==> src/rtl/game_pkg.sv <==
// rtl/game_pkg.sv - shared state type and constants for the note-speed path
package game_pkg;

  typedef enum logic [1:0] {
    HOLD        = 2'd0,
    SETTLE      = 2'd1,
    WAIT_UNLOCK = 2'd2,
    RAMP        = 2'd3
  } spd_state_t;

  localparam int         SPEED_MIN  = 1;
  localparam logic [3:0] DIGIT_ZERO = 4'd0;

endpackage

==> src/rtl/switch_debouncer.sv <==
// rtl/switch_debouncer.sv - two-flop synchroniser plus settle timer with one-cycle accept pulse
module switch_debouncer #(
  parameter int WIDTH         = 2,
  parameter int SETTLE_CYCLES = 500000,
  parameter int CNT_W         = 20
) (
  input  logic             clk,
  input  logic             reset,
  input  logic [WIDTH-1:0] din,
  output logic [WIDTH-1:0] sel_sync,
  output logic             accept
);

  logic [WIDTH-1:0] meta;
  logic [WIDTH-1:0] prev;
  logic [CNT_W-1:0] cnt;
  logic [CNT_W-1:0] cnt_eff;
  logic             settled;
  logic             changed;

  // A change restarts the count in the same cycle it is seen, so the
  // accepted value has been stable for exactly SETTLE_CYCLES cycles.
  assign changed = (sel_sync != prev);
  assign cnt_eff = changed ? '0 : cnt;
  assign accept  = (changed || !settled) && (cnt_eff == CNT_W'(SETTLE_CYCLES - 1));

  always_ff @(posedge clk) begin
    if (reset) begin
      meta     <= '0;
      sel_sync <= '0;
      prev     <= '0;
      cnt      <= '0;
      settled  <= 1'b1;
    end else begin
      meta     <= din;
      sel_sync <= meta;
      prev     <= sel_sync;
      if (accept) begin
        settled <= 1'b1;
        cnt     <= '0;
      end else if (changed) begin
        settled <= 1'b0;
        cnt     <= CNT_W'(1);
      end else if (!settled) begin
        cnt <= cnt + CNT_W'(1);
      end
    end
  end

endmodule

==> src/rtl/speed_controller.sv <==
// rtl/speed_controller.sv - debounced, lock-aware note-fall speed selector with per-frame ramp
module speed_controller
  import game_pkg::*;
#(
  parameter int NUM_LEVELS    = 3,
  parameter int SEL_W         = 2,
  parameter int LVL_W         = 4,
  parameter int SETTLE_CYCLES = 500000,
  parameter int CNT_W         = 20
) (
  input  logic             clk,
  input  logic             reset,
  input  logic [SEL_W-1:0] sw_speed,
  input  logic             lock,
  input  logic             frame_tick,
  output logic [LVL_W-1:0] note_speed,
  output logic [LVL_W-1:0] target_speed,
  output logic             speed_changed,
  output logic             pending,
  output logic [3:0]       digit_hi,
  output logic [3:0]       digit_lo
);

  function automatic logic [LVL_W-1:0] level_map(input logic [SEL_W-1:0] s);
    logic [LVL_W-1:0] l;
    l = LVL_W'(s) + LVL_W'(1);
    return (l > LVL_W'(NUM_LEVELS)) ? LVL_W'(NUM_LEVELS) : l;
  endfunction

  logic [SEL_W-1:0] sel_s;
  logic             accept;
  logic [LVL_W-1:0] mapped;
  logic [LVL_W-1:0] target_n;
  logic [LVL_W-1:0] note_n;
  logic             step;
  spd_state_t       state;
  spd_state_t       state_n;

  switch_debouncer #(
    .WIDTH        (SEL_W),
    .SETTLE_CYCLES(SETTLE_CYCLES),
    .CNT_W        (CNT_W)
  ) u_sw_deb (
    .clk     (clk),
    .reset   (reset),
    .din     (sw_speed),
    .sel_sync(sel_s),
    .accept  (accept)
  );

  assign mapped   = level_map(sel_s);
  assign digit_lo = DIGIT_ZERO;

  // Acceptance overrides every state so a late-settling selection is never lost.
  always_comb begin
    state_n  = state;
    target_n = target_speed;
    note_n   = note_speed;
    step     = 1'b0;
    if (accept) begin
      target_n = mapped;
      if (mapped == note_speed) state_n = HOLD;
      else if (lock)            state_n = WAIT_UNLOCK;
      else                      state_n = RAMP;
    end else begin
      case (state)
        HOLD: begin
          if (mapped != target_speed)  state_n = SETTLE;
          else if (pending && !lock)   state_n = RAMP;
        end
        SETTLE: state_n = SETTLE;
        WAIT_UNLOCK: begin
          if (mapped != target_speed) state_n = SETTLE;
          else if (!lock)             state_n = RAMP;
        end
        RAMP: begin
          if (mapped != target_speed)           state_n = SETTLE;
          else if (lock)                        state_n = WAIT_UNLOCK;
          else if (note_speed == target_speed)  state_n = HOLD;
          else if (frame_tick) begin
            step   = 1'b1;
            note_n = (target_speed > note_speed) ? note_speed + LVL_W'(1)
                                                 : note_speed - LVL_W'(1);
            if (note_n == target_speed) state_n = HOLD;
          end
        end
        default: state_n = HOLD;
      endcase
    end
  end

  always_ff @(posedge clk) begin
    if (reset) begin
      state         <= HOLD;
      target_speed  <= LVL_W'(SPEED_MIN);
      note_speed    <= LVL_W'(SPEED_MIN);
      speed_changed <= 1'b0;
      pending       <= 1'b0;
      digit_hi      <= 4'(SPEED_MIN);
    end else begin
      state         <= state_n;
      target_speed  <= target_n;
      note_speed    <= note_n;
      speed_changed <= step;
      pending       <= (target_n != note_n);
      digit_hi      <= 4'(note_n);
    end
  end

endmodule

==> config.mk <==
export PLATFORM = ihp-sg13g2
export DESIGN_NAME = speed_controller
export DESIGN_NICKNAME = d
export VERILOG_FILES = /design/src/rtl/game_pkg.sv /design/src/rtl/switch_debouncer.sv /design/src/rtl/speed_controller.sv
export SDC_FILE = /design/constraint.sdc
export NUM_CORES = 1
export LEC_CHECK = 0
export BUFFER_PORTS_ARGS = -buffer_cell sg13g2_buf_2
export CORE_ASPECT_RATIO = 1.1
export CORE_UTILIZATION = 54
export CTS_BUF_LIST = sg13g2_buf_8
export DETAILED_ROUTE_END_ITERATION = 7
export PLACE_DENSITY = 0.83
export SYNTH_ARGS = -nofsm -noshare
export SYNTH_HDL_FRONTEND = slang
export SYNTH_SLANG_ARGS = --single-unit
==> constraint.sdc <==
create_clock -name clk -period 4.9 [get_ports clk]
set_input_delay 0.98 -clock clk [delete_from_list [all_inputs] [get_ports clk]]
set_output_delay 0.98 -clock clk [all_outputs]
set_load 0.1 [all_outputs]
### After elaboration in Yosys (flattened, before gate mapping)

Cells that the tools add are included.

| word-level totals | value |
|---|---|
| register bits | 39 |
| input bits | 6 |
| output and inout bits | 18 |
| word-level logic and storage cells | 69 |

| operators by class | value |
|---|---|
| $add $sub $neg | 4 |
| $lt $le $gt $ge | 2 |
| equality and inequality tests | 15 |
| multiplexer cells | 26 |
| bitwise gates (word level) | 1 |
| reduce and logical (&&, ||, !) cells | 10 |

Operators with widths:

| cell | number |
|---|---|
| $mux 4 | 8 |
| $mux 2 | 11 |
| $add 20x1->20 const B | 1 |
| $eq 20x19->1 const B | 1 |
| $mux 20 | 1 |
| $ne 6x6->1 const B | 2 |
| $eq 4x4->1 | 2 |
| $ne 4x4->1 const B | 2 |
| $pmux 2 s4 | 1 |
| $reduce_or 6->1 | 1 |
| $add 4x1->4 const B | 1 |
| $eq 2x2->1 const B | 2 |
| $eq 3x4->1 | 1 |
| $gt 4x4->1 | 1 |
| $mux 1 | 4 |
| $ne 3x4->1 | 1 |
| $ne 4x4->1 | 1 |
| $reduce_and 4->1 | 1 |
| $sub 4x1->4 const B | 1 |
| $add 2x1->3 const B | 1 |
| $gt 3x2->1 const B | 1 |
| $mux 3 | 1 |
| $reduce_or 3->1 | 1 |
| $eq 2x1->1 const B | 1 |
| 8 further kinds | 10 |

### Logic depth before layout (Yosys ltp)

Gate-level depths: netlist of run 1.

| depth | value |
|---|---|
| depth after elaboration | 10 |
| mapped depth | 10 |
| gate-level depth less buffers | 8 |

### Cells and area by module

A second synthesis of run 1 with hierarchy kept.

| unflattened totals | value |
|---|---|
| cells, all modules | 279 |
| area, all modules | 4474.1 µm² |

Modules (own cells, without submodules):

| module | times used | cells an instance | area an instance (µm²) | seq. area each (µm²) |
|---|---|---|---|---|
| switch_debouncer | 1 | 121 | 2360.5 | 1322.7 |
| speed_controller | 1 | 158 | 2113.6 | 587.9 |

### Worst setup path after synthesis of run 1

Ideal clock, no wire load.

| timing path | value |
|---|---|
| path kind | input to register |
| from | input port lock |
| to | register pending |
| setup time | 0.122 ns |
| arrival time | 1.854 ns |
| required time | 4.778 ns |
| slack | 2.924 ns |
| stages on the path | 6 |
| path buffers | 0 |
| path through | nor4_1 -> nand4_1 -> o21ai_1 -> mux2_1 -> o21ai_1 -> o21ai_1 |

| on the way | value |
|---|---|
| longest elaborated chain between the ends | 5 |

Ends and longest elaborated chain:

| item | line | source |
|---|---|---|
| start, declared | speed_controller.sv:14 | `input logic lock,` |
| $mux 4 | speed_controller.sv:78 | `else if (lock) state_n = WAIT_UNLOCK;` |
| $mux 4 | speed_controller.sv:77 | `if (mapped != target_speed) state_n = SETTLE;` |
| $mux 4 | speed_controller.sv:66 | `case (state)` |
| $mux 4 | speed_controller.sv:60 | `if (accept) begin` |
| $ne 4x4->1 | speed_controller.sv:105 | `pending <= (target_n != note_n);` |
| end signal, assigned | speed_controller.sv:105 |  |
| end, declared | speed_controller.sv:19 | `output logic pending,` |

Every way passes these cells.
A chain may end at the register's enable or synchronous reset.

### Worst setup path after layout of run 1

Ends and elaborated chain as after synthesis.

==> flow_summary.json, run 1 <==
{
  "post_cts.repair.setup_buffers": 0,
  "hold_slack_ns": 0.252,
  "slew_headroom_pct": 84.3,
  "cp-start-kind": "input pin",
  "grt.overflow.total": 0,
  "grt_pass1_wl_mm": 11.0,
  "crit_top_cell": "o21ai_1",
  "wl_mm": 6.48,
  "ys_types": 30,
  "netlist_instances": 278,
  "grtUsageTotal_pct": 6.39,
  "slowest_stage": "nor4_1",
  "syn-mean-instance-area_um2": 15.2,
  "finalSetupViolCount": 0,
  "status": "complete, no violations",
  "power_density_nw_per_um2": 142,
  "fmax_ghz": 0.495,
  "worstHoldPathType": "flip-flop to flip-flop",
  "ys_seq_elements": 39,
  "cp_cell_sequence": "buf_2, nor4_1, nand4_1, o21ai_1, mux2_1, o21ai_1, o21ai_1",
  "netlist.area_leader.share_pct": 45.2,
  "max_cap_viol_count": 0,
  "avgRoutedWirePerCell_um": 19.0,
  "clock_path_buffers": 2,
  "die_x_um": 119,
  "r2r_cells": 9,
  "vias": 1872,
  "cp_max_fo": 5,
  "clk_latency_ns": 0.17,
  "finClkSkew_ns": 0.00297,
  "n_antenna_cell": 0,
  "synth_top_area_cell": "dfrbpq_1",
  "io_buffer_count": 19,
  "die-area_um2": 15200,
  "initial_core_util_pct": 55.4,
  "area_delta_synth_final_pct": 14.9,
  "crit_path_start": "lock",
  "grt_pass1_vias": 1823,
  "yosys.cell_count.top_type": "nor2_1",
  "arrival_ns": 2.07,
  "drive_gt1_share_pct": 9.38,
  "hpwlAfterDp_mm": 5.05,
  "synth_area_leaders": "dfrbpq_1 45%, nor2_1 7.4%, xnor2_1 6.5%",
  "path_clk_slew_ns": 0.03,
  "slew_violations": 0,
  "crit_buf_inv": 1,
  "fin_crit_ns": 2.02,
  "rows": 24,
  "taps": 0,
  "holdPathStages": 1,
  "vias_per_cell": 5.49,
  "top_level_ports": 24,
  "first_pass_iters": 4,
  "cts_tree": "built",
  "rsz0062_at_grt": "false",
  "cts_resized": 0,
  "hold_violations": 0,
  "cp_top_family": "simple AND/OR/NAND/NOR gates",
  "nFillCells": 411,
  "tns_ns": 0,
  "yosys-top-cells-count": "43 x nor2_1, 39 x dfrbpq_1, 19 x xnor2_1",
  "antenna_found_initial": 0,
  "cp_slowest_stage_delay_ns": 0.25,
  "drv_fanout": 0,
  "leakage_nw": 193,
  "cp.required_ns": 4.95,
  "gp_congestion": 0.436,
  "postCtsHoldBufs": 0,
  "hold_start": "u_sw_deb.meta[0]$_SDFF_PP0_",
  "worstSetupPathDepth": 7,
  "period_share_pct": 41.2,
  "drc": 0,
  "tightest_slew_ns": 0.393,
  "synth_warnings": 1,
  "antenna_left": 0,
  "die_h_um": 128,
  "grt_max_degree": 9,
  "worstSetupPathType": "input pin to flip-flop",
  "cts_made_buffers": 9,
  "final_util_pct": 63.7,
  "drt_iter0_drc": 147,
  "crit_path_end_kind": "flip-flop",
  "synth_top_flop_cell": "dfrbpq_1",
  "synth_area_um2": 4220,
  "yosysSeqAreaShare_pct": 45.2,
  "h-tree-depth": 3,
  "numClockSinks": 39,
  "ir_drop_mv": 2.10,
  "r2r-start": "digit_hi[3]$_SDFF_PP0_",
  "cts_root_buf": "buf_8",
  "core-area_um2": 7620,
  "nNetsFinal": 348
}
## layer usage
layer	vias up	GRT usage, %	part of all wire (%)	wire [um]
Metal5	-	0	0.37	24
Metal4	3	0	4.8	314
Metal3	60	8.43	36	2310
Metal2	787	18.4	59	3830
Metal1	1022	-	-	-
## cell type report
class | instances | area (um^2) | share of cell area, %
clock buffer | 9 | 212 | 4.38
clock inverter | 1 | 5.44 | 0.112
inverter | 14 | 76.2 | 1.57
multi-input combinational | 203 | 2070 | 42.6
sequential | 39 | 1910 | 39.4
tie | 43 | 312 | 6.43
timing repair buffer | 32 | 267 | 5.50
## worst register-to-register path, stage delays in order (launching register included)
cell and delay (ns):
dfrbpq_1 0.19, buf_1 0.16, nor2b_1 0.14, o21ai_1 0.21, nor4_1 0.34, nand4_1 0.26, o21ai_1 0.18, mux2_1 0.19
o21ai_1 0.10, o21ai_1 0.05
## per-stage QoR
| stage | total power, mW | worst slack (ns) | cell area, um^2 | std cells |
|---|---|---|---|---|
| floorplan | 0.468 | 2.92 | 4520 | 319 |
| global placement | 0.473 | 2.78 | 4630 | 331 |
| detailed placement | 0.474 | 2.74 | 4630 | 331 |
| CTS | 0.692 | 2.92 | 4850 | 341 |
| global route | 0.708 | 2.81 | 4850 | 341 |
| finish | 0.687 | 2.88 | 4850 | 341 |
## cells by family (layout without fill, tap and decap cells)
group,count (synthesis),in the layout,synth area share [%]
and+or+nand+nor,135,135,28.1
buffers and inverters,34,56,5.46
DFF,39,39,45.2
other,2,43,0.344
xor gates and xnor gates,35,35,12.0
muxes,5,5,2.15
AOI/OAI and AO/OA,28,28,6.70
## flip-flops by register name, summed over array words and instances (netlist names)
name / flops
digit_hi: 4
u_sw_deb.cnt: 20
state: 2
u_sw_deb.sel_sync: 2
target_speed: 4
pending: 1
u_sw_deb.settled: 1
speed_changed: 1
u_sw_deb.prev: 2
u_sw_deb.meta: 2
## power breakdown
group,internal (mW),switching [mW]
combinational,0.0101,0.0230
clock,0.135,0.0804
sequential,0.436,0.00272
## worst paths after layout
| kind | to | slack, ns |
|---|---|---|
| min reg2reg | u_sw_deb.sel_sync[0]$_SDFF_PP0_ | 0.25 |
| max | pending$_SDFF_PP0_ | 2.88 |
| min | u_sw_deb.sel_sync[0]$_SDFF_PP0_ | 0.25 |
| max reg2reg | pending$_SDFF_PP0_ | 2.96 |
## cell usage in the layout (no fill, tap or decap), drive strengths merged, types with 7 or more instances in the layout
cell / Yosys / final
nand4: 7 / 7
nor2b: 17 / 17
inv: 14 / 15
a21oi: 12 / 12
and2: 8 / 8
nand2b: 7 / 7
xor2: 16 / 16
nor2: 43 / 43
buf: 20 / 41
o21ai: 10 / 10
xnor2: 19 / 19
dfrbpq: 39 / 39
nor3: 12 / 12
nand2: 18 / 18
tiehi: 1 / 39
Power figures use the tool's default switching activity.
==> inputs of run 2 (changes only) <==
--- a/config.mk
+++ b/config.mk
@@ -5,12 +5,13 @@
 export SDC_FILE = /design/constraint.sdc
 export NUM_CORES = 1
 export LEC_CHECK = 0
+export ABC_AREA = 1
 export BUFFER_PORTS_ARGS = -buffer_cell sg13g2_buf_2
 export CORE_ASPECT_RATIO = 1.1
 export CORE_UTILIZATION = 54
 export CTS_BUF_LIST = sg13g2_buf_8
 export DETAILED_ROUTE_END_ITERATION = 7
-export PLACE_DENSITY = 0.83
+export PLACE_DENSITY = 0.84
 export SYNTH_ARGS = -nofsm -noshare
 export SYNTH_HDL_FRONTEND = slang
 export SYNTH_SLANG_ARGS = --single-unit
==> constraint.sdc (replaced) <==
create_clock -name clk -period 1.9 [get_ports clk]
set_input_delay 0.38 -clock clk [delete_from_list [all_inputs] [get_ports clk]]
set_output_delay 0.38 -clock clk [all_outputs]
set_load 0.1 [all_outputs]
==> run 2 against run 1 <==
Via count is essentially flat; final area decreased by 1.6%; clock skew rose by 0.00064 ns; hold slack better by 0.0018 ns; area after synthesis fell by 5.8%; clock power grew to 2.6 times the previous value; sequential power grew to 2.6 times the previous value; non-clock buffer count is 4 higher; flip-flop and latch count did not move; global-route usage about the same; die area decreased by 4.2%; wire length is 0.69% lower; critical path type is now flip-flop to flip-flop; critical endpoint is now u_sw_deb.cnt[18]$_SDFFE_PP0N_; largest cell class is now flip-flops and latches.
==> flow_summary.json, run 2 <==
{
  "dp_slack_ns": 0.0889,
  "power_density_nw_per_um2": 373,
  "grt_max_degree": 9,
  "holdPathStages": 1,
  "top_register": "u_sw_deb.cnt",
  "taps": 0,
  "fin_crit_ns": 1.80,
  "drive_gt1_share_pct": 13.9,
  "p_total_mw": 1.78,
  "largest_reg_flops": 20,
  "netlist_instances": 291,
  "cts_made_buffers": 9,
  "largest_registers": "u_sw_deb.cnt: 20 flops, digit_hi: 4 flops, target_speed: 4 flops",
  "tns_ns": 0,
  "antenna_left": 0,
  "rsz0062_at_grt": "true",
  "synth_compound_area_share_pct": 5.20,
  "cp_max_fo": 5,
  "yosys.cell_count.top_type": "nand2_1",
  "swShare_pct": 15.5,
  "drt-metal2-wl_mm": 3.83,
  "arrival_ns": 1.85,
  "avgRoutedWirePerCell_um": 17.5,
  "ys_types": 23,
  "synth_comb_area_leader": "simple AND/OR/NAND/NOR gates",
  "crit_path_end_kind": "flip-flop",
  "multiInputGateArea_um2": 1850,
  "area_delta_synth_final_pct": 20.0,
  "drt_iter0_drc": 71,
  "path_clk_slew_ns": 0.03,
  "ff_latch_area_um2": 1920,
  "synth_area_leaders": "dfrbpq_1 48%, nand2_1 11%, nor2_1 9.3%",
  "grt_pass1_wl_mm": 10.4,
  "initial_core_util_pct": 56.4,
  "fin_cells": 367,
  "p_int_mw": 1.50,
  "cp-start-kind": "flip-flop",
  "cts_root_buf": "buf_8",
  "wl_mm": 6.43,
  "synth_top_flop_cell": "dfrbpq_1",
  "yosys-top-cells-count": "58 x nand2_1, 51 x nor2_1, 39 x dfrbpq_1",
  "r2r_cells": 11,
  "worstHoldPathType": "flip-flop to flip-flop",
  "synth-simple-area-share_pct": 34.9,
  "h-tree-depth": 3,
  "netlist.area_leader.share_pct": 48.0,
  "hold_violations": 0,
  "synth_xor_area_share_pct": 5.11,
  "synth_area_um2": 3980,
  "worstSetupPathType": "flip-flop to flip-flop",
  "max_cap_viol_count": 0,
  "syn-mean-instance-area_um2": 13.7,
  "top_level_ports": 24,
  "seq_power_share_pct": 63.7,
  "clockPowerShare_pct": 31.2,
  "period_share_pct": 94.8,
  "status": "complete, no violations",
  "finalSetupViolCount": 0,
  "core-area_um2": 7050,
  "synth_warnings": 1,
  "clk_latency_ns": 0.17,
  "die-area_um2": 14600,
  "cp.required_ns": 1.95,
  "rows": 23,
  "tightest_slew_ns": 0.219,
  "die_x_um": 117,
  "vias": 1871,
  "grtUsageTotal_pct": 6.35,
  "grt_pass1_vias": 1863,
  "cts_tree": "built",
  "slew_violations": 0,
  "nFillCells": 359,
  "mostFrequentLayoutCells": "53 x nand2_1, 49 x nor2_1, 39 x tiehi",
  "ir_drop_mv": 7.08,
  "setup_ws_ns": 0.0979,
  "yosysSeqAreaShare_pct": 48.0,
  "gp_congestion": 0.467,
  "switching_power_mw": 0.276,
  "leakage_nw": 162,
  "clock_path_buffers": 2,
  "antenna_found_initial": 0,
  "final_util_pct": 67.7,
  "synthMuxAreaShare_pct": 0,
  "vias_per_cell": 5.10,
  "fmax_ghz": 0.555,
  "ys_seq_elements": 39,
  "dp_cells": 346,
  "numClockSinks": 39,
  "combPwrFrac_pct": 5.1,
  "route.metal3.wl_mm": 2.45,
  "final_common_cell": "nand2_1",
  "dr_wl_metal4_um": 156,
  "drc": 0,
  "hpwlAfterDp_mm": 4.91,
  "n_antenna_cell": 0,
  "maxUsedRoutingLayer": "Metal4",
  "drv_fanout": 0,
  "die_h_um": 125,
  "first_pass_iters": 4,
  "postCtsHoldBufs": 0,
  "io_buffer_count": 19,
  "synth_top_area_cell": "dfrbpq_1",
  "grt.overflow.total": 0,
  "slew_headroom_pct": 91.3,
  "finClkSkew_ns": 0.00360,
  "nNetsFinal": 374
}
[run 2: cell types whose count changed in the layout (fill, tap and decap cells not counted), sizes merged, moves of 9 or more]
| cell | previous run | this run |
|---|---|---|
| inv | 15 | 33 |
| xor2 | 16 | 6 |
| nand2 | 18 | 58 |
| xnor2 | 19 | 8 |
| nand3 | 6 | 21 |
| nor2 | 43 | 52 |
[run 2: layout make-up]
cell class | instances | area share (%)
flip-flops and latches | 39 | 40.2
multi-input cells | 207 | 38.8
tie cells | 43 | 6.54
repair buffers | 36 | 6.20
clock buffers | 9 | 4.45
inverters | 32 | 3.72
clock inverters | 1 | 0.114
[run 2: cells by family (layout without fill, tap and decap cells)]
group	after synthesis	count (layout)
AOI/OAI and AO/OA	22	22
xor gates and xnor gates	14	14
buffers and inverters	43	78
DFF	39	39
other	2	43
and+or+nand+nor	171	171
[run 2: final timing paths]
path	startpoint	end	slack (ns)
worst max-delay path	u_sw_deb.cnt[0]$_SDFFE_PP0P_	u_sw_deb.cnt[18]$_SDFFE_PP0N_	0.1
worst min-delay path	u_sw_deb.meta[1]$_SDFF_PP0_	u_sw_deb.sel_sync[1]$_SDFF_PP0_	0.25
worst max register to register	u_sw_deb.cnt[0]$_SDFFE_PP0P_	u_sw_deb.cnt[18]$_SDFFE_PP0N_	0.1
worst min register to register	u_sw_deb.meta[1]$_SDFF_PP0_	u_sw_deb.sel_sync[1]$_SDFF_PP0_	0.25
[run 2: power by group through the flow]
stage                     Combinational, mW  Sequential [mW]  Clock (mW)
after floorplan                      0.0697             1.14           0
after global placement               0.0823             1.14           0
after detailed placement             0.0835             1.14           0
after CTS                            0.0840             1.13       0.568
after global routing                  0.102             1.13       0.598
final                                0.0902             1.13       0.555
[run 2: stage by stage]
| step | hold WS (ns) | area [um^2] |
|---|---|---|
| 3_3_place_gp | 0.248 | 4410 |
| 2_1_floorplan | 0.246 | 4270 |
| 3_5_place_dp | 0.251 | 4410 |
| 4_1_cts | 0.255 | 4630 |
| 5_1_grt | 0.263 | 4770 |
| 6_report | 0.254 | 4770 |
[run 2: critical path, cell delays in order, from the launching register on]
cell      delay, ns
dfrbpq_2       0.20
nand4_1        0.17
nor2b_2        0.08
nand4_1        0.16
nor3_2         0.17
nand3_1        0.18
nor3_2         0.16
nand3_1        0.19
nor3_2         0.20
nand2_1        0.11
nand2_2        0.04
nor2_1         0.03
[run 2: timing repair]
action	4_1_cts	5_1_grt
setup buffers	0	11
endpoints found under the setup margin	0	6
gates resized for setup	0	18
[run 2: layer usage]
metal	vias to the layer above	GRT usage [%]
Metal1	1062	-
Metal2	776	17.6
Metal3	33	8.99
Metal4	0	0
Metal5	-	0
==> inputs of run 3 (changes only) <==
--- a/config.mk
+++ b/config.mk
@@ -11,7 +11,7 @@
 export CORE_UTILIZATION = 54
 export CTS_BUF_LIST = sg13g2_buf_8
 export DETAILED_ROUTE_END_ITERATION = 7
-export PLACE_DENSITY = 0.84
+export PLACE_DENSITY = 0.75
 export SYNTH_ARGS = -nofsm -noshare
 export SYNTH_HDL_FRONTEND = slang
 export SYNTH_SLANG_ARGS = --single-unit
==> run 3 against run 2 <==
Final cell count fell by 0.54%; register-to-register slack improved by 0.04 ns; sequential share of layout area rose by 0.22 points; final area fell by 0.91%; clock power barely moved; die area did not move; setup slack improved by 0.040 ns; largest cell class unchanged; largest power group unchanged.
==> flow_summary.json, run 3 (synthesized netlist as in run 2, its figures left out) <==
{
  "cp.required_ns": 1.92,
  "core-area_um2": 7050,
  "nFillCells": 382,
  "tns_ns": 0,
  "worstHoldPathType": "flip-flop to flip-flop",
  "slowest_stage": "dfrbpq_1",
  "grtUsageTotal_pct": 6.36,
  "cts_root_buf": "buf_8",
  "numClockSinks": 39,
  "worstSetupPathDepth": 11,
  "r2r_cells": 11,
  "antenna_found_initial": 0,
  "mostFrequentLayoutCells": "57 x nand2_1, 50 x nor2_1, 39 x dfrbpq_1, 39 x tiehi, 32 x inv_1",
  "hpwlAfterDp_mm": 5.06,
  "drv_fanout": 0,
  "largest_reg_flops": 20,
  "die-area_um2": 14600,
  "io_buffer_count": 19,
  "cp_max_fo": 4,
  "arrival_ns": 1.79,
  "worstSetupPathType": "flip-flop to flip-flop",
  "top_register": "u_sw_deb.cnt",
  "first_pass_iters": 4,
  "rows": 23,
  "top_level_ports": 24,
  "crit_path_end_kind": "flip-flop",
  "p_total_mw": 1.77,
  "cts_tree": "built",
  "ir_drop_mv": 4.02,
  "cp_top_family": "simple AND/OR/NAND/NOR gates",
  "power_density_nw_per_um2": 375,
  "drc": 0,
  "die_x_um": 117,
  "slew_violations": 0,
  "cp_slowest_stage_delay_ns": 0.22,
  "max_cap_viol_count": 0,
  "clk_latency_ns": 0.17,
  "initial_core_util_pct": 56.4,
  "cp_cell_sequence": "nand4_1, nor2b_2, nand4_1, nor3_2, nand3_1, nor3_2, nand3_1, nor2_2, buf_1, nor2_1, nor3_1",
  "clock_path_buffers": 2,
  "h-tree-depth": 3,
  "area_delta_synth_final_pct": 18.9,
  "avgRoutedWirePerCell_um": 17.8,
  "fin_crit_ns": 1.76,
  "holdPathStages": 1,
  "nNetsFinal": 372,
  "antenna_left": 0,
  "drive_gt1_share_pct": 11.0,
  "grt_pass1_vias": 1864,
  "period_share_pct": 92.7,
  "largest_registers": "u_sw_deb.cnt: 20 flops, digit_hi: 4 flops, target_speed: 4 flops",
  "n_antenna_cell": 0,
  "final_common_cell": "nand2_1",
  "multiInputGateArea_um2": 1830,
  "vias": 1903,
  "cts_made_buffers": 9,
  "vias_per_cell": 5.21,
  "grt_pass1_wl_mm": 10.5,
  "gp_congestion": 0.467,
  "hold_slack_ns": 0.259,
  "wl_mm": 6.49,
  "path_clk_slew_ns": 0.03,
  "grt_max_degree": 9,
  "leakage_nw": 161,
  "hold_violations": 0,
  "cp-start-kind": "flip-flop",
  "slew_headroom_pct": 91.3,
  "status": "complete, no violations",
  "crit_buf_inv": 1,
  "taps": 0,
  "die_h_um": 125,
  "drt_iter0_drc": 84,
  "ff_latch_area_um2": 1910,
  "tightest_slew_ns": 0.219,
  "finalSetupViolCount": 0,
  "finClkSkew_ns": 0.00243,
  "fmax_ghz": 0.568,
  "grt.overflow.total": 0
}
[run 3: cell count changes in the layout (fill, tap and decap cells not counted), sizes merged]
cell / before / now
buf: 45 / 43
[run 3: worst register-to-register path: stages, from the launching register on]
cell and delay [ns]:
dfrbpq_1 0.22, nand4_1 0.21, nor2b_2 0.09, nand4_1 0.15, nor3_2 0.15, nand3_1 0.15, nor3_2 0.14, nand3_1 0.18
nor2_2 0.11, buf_1 0.08, nor2_1 0.03, nor3_1 0.12
[run 3: report_power, final]
group          total [mW]  internal (mW)  switching, mW
sequential           1.13           1.12        0.00891
combinational      0.0872         0.0265         0.0606
clock               0.554          0.349          0.206
[run 3: final cells by class]
type | instances | area share, %
multi-input cells | 207 | 38.7
repair buffers | 34 | 5.95
tie cells | 43 | 6.60
inverters | 32 | 3.72
flip-flops and latches | 39 | 40.4
clock inverters | 1 | 0.115
clock buffers | 9 | 4.49
[run 3: stage by stage]
step,std cells,setup WS [ns],utilization [%],cell area [um^2]
detailed placement,346,0.0838,62.5,4410
global placement,346,0.135,62.5,4410
CTS,356,0.0761,65.6,4630
floorplan,332,0.0472,-,4270
global route,365,-0.0145,67.1,4730
finish,365,0.138,67.1,4730
[run 3: final timing paths]
check | startpoint | slack (ns) | endpoint
max reg2reg | u_sw_deb.cnt[0]$_SDFFE_PP0P_ | 0.14 | u_sw_deb.cnt[16]$_SDFFE_PP0N_
min | u_sw_deb.meta[0]$_SDFF_PP0_ | 0.26 | u_sw_deb.sel_sync[0]$_SDFF_PP0_
max | u_sw_deb.cnt[0]$_SDFFE_PP0P_ | 0.14 | u_sw_deb.cnt[16]$_SDFFE_PP0N_
min reg2reg | u_sw_deb.meta[0]$_SDFF_PP0_ | 0.26 | u_sw_deb.sel_sync[0]$_SDFF_PP0_
[run 3: metal layers]
| metal | routed length (um) | GRT usage (%) | up-vias |
|---|---|---|---|
| Metal1 | - | - | 1050 |
| Metal2 | 3740 | 17.4 | 821 |
| Metal3 | 2540 | 9.14 | 29 |
| Metal4 | 197 | 0 | 3 |
| Metal5 | 22 | 0 | - |
[run 3: timing repair]
item	in CTS	in global routing
setup endpoints to repair	0	7
hold buffers	0	0
endpoints found under the hold margin	0	0
setup buffers	0	9
gates resized for setup	0	7
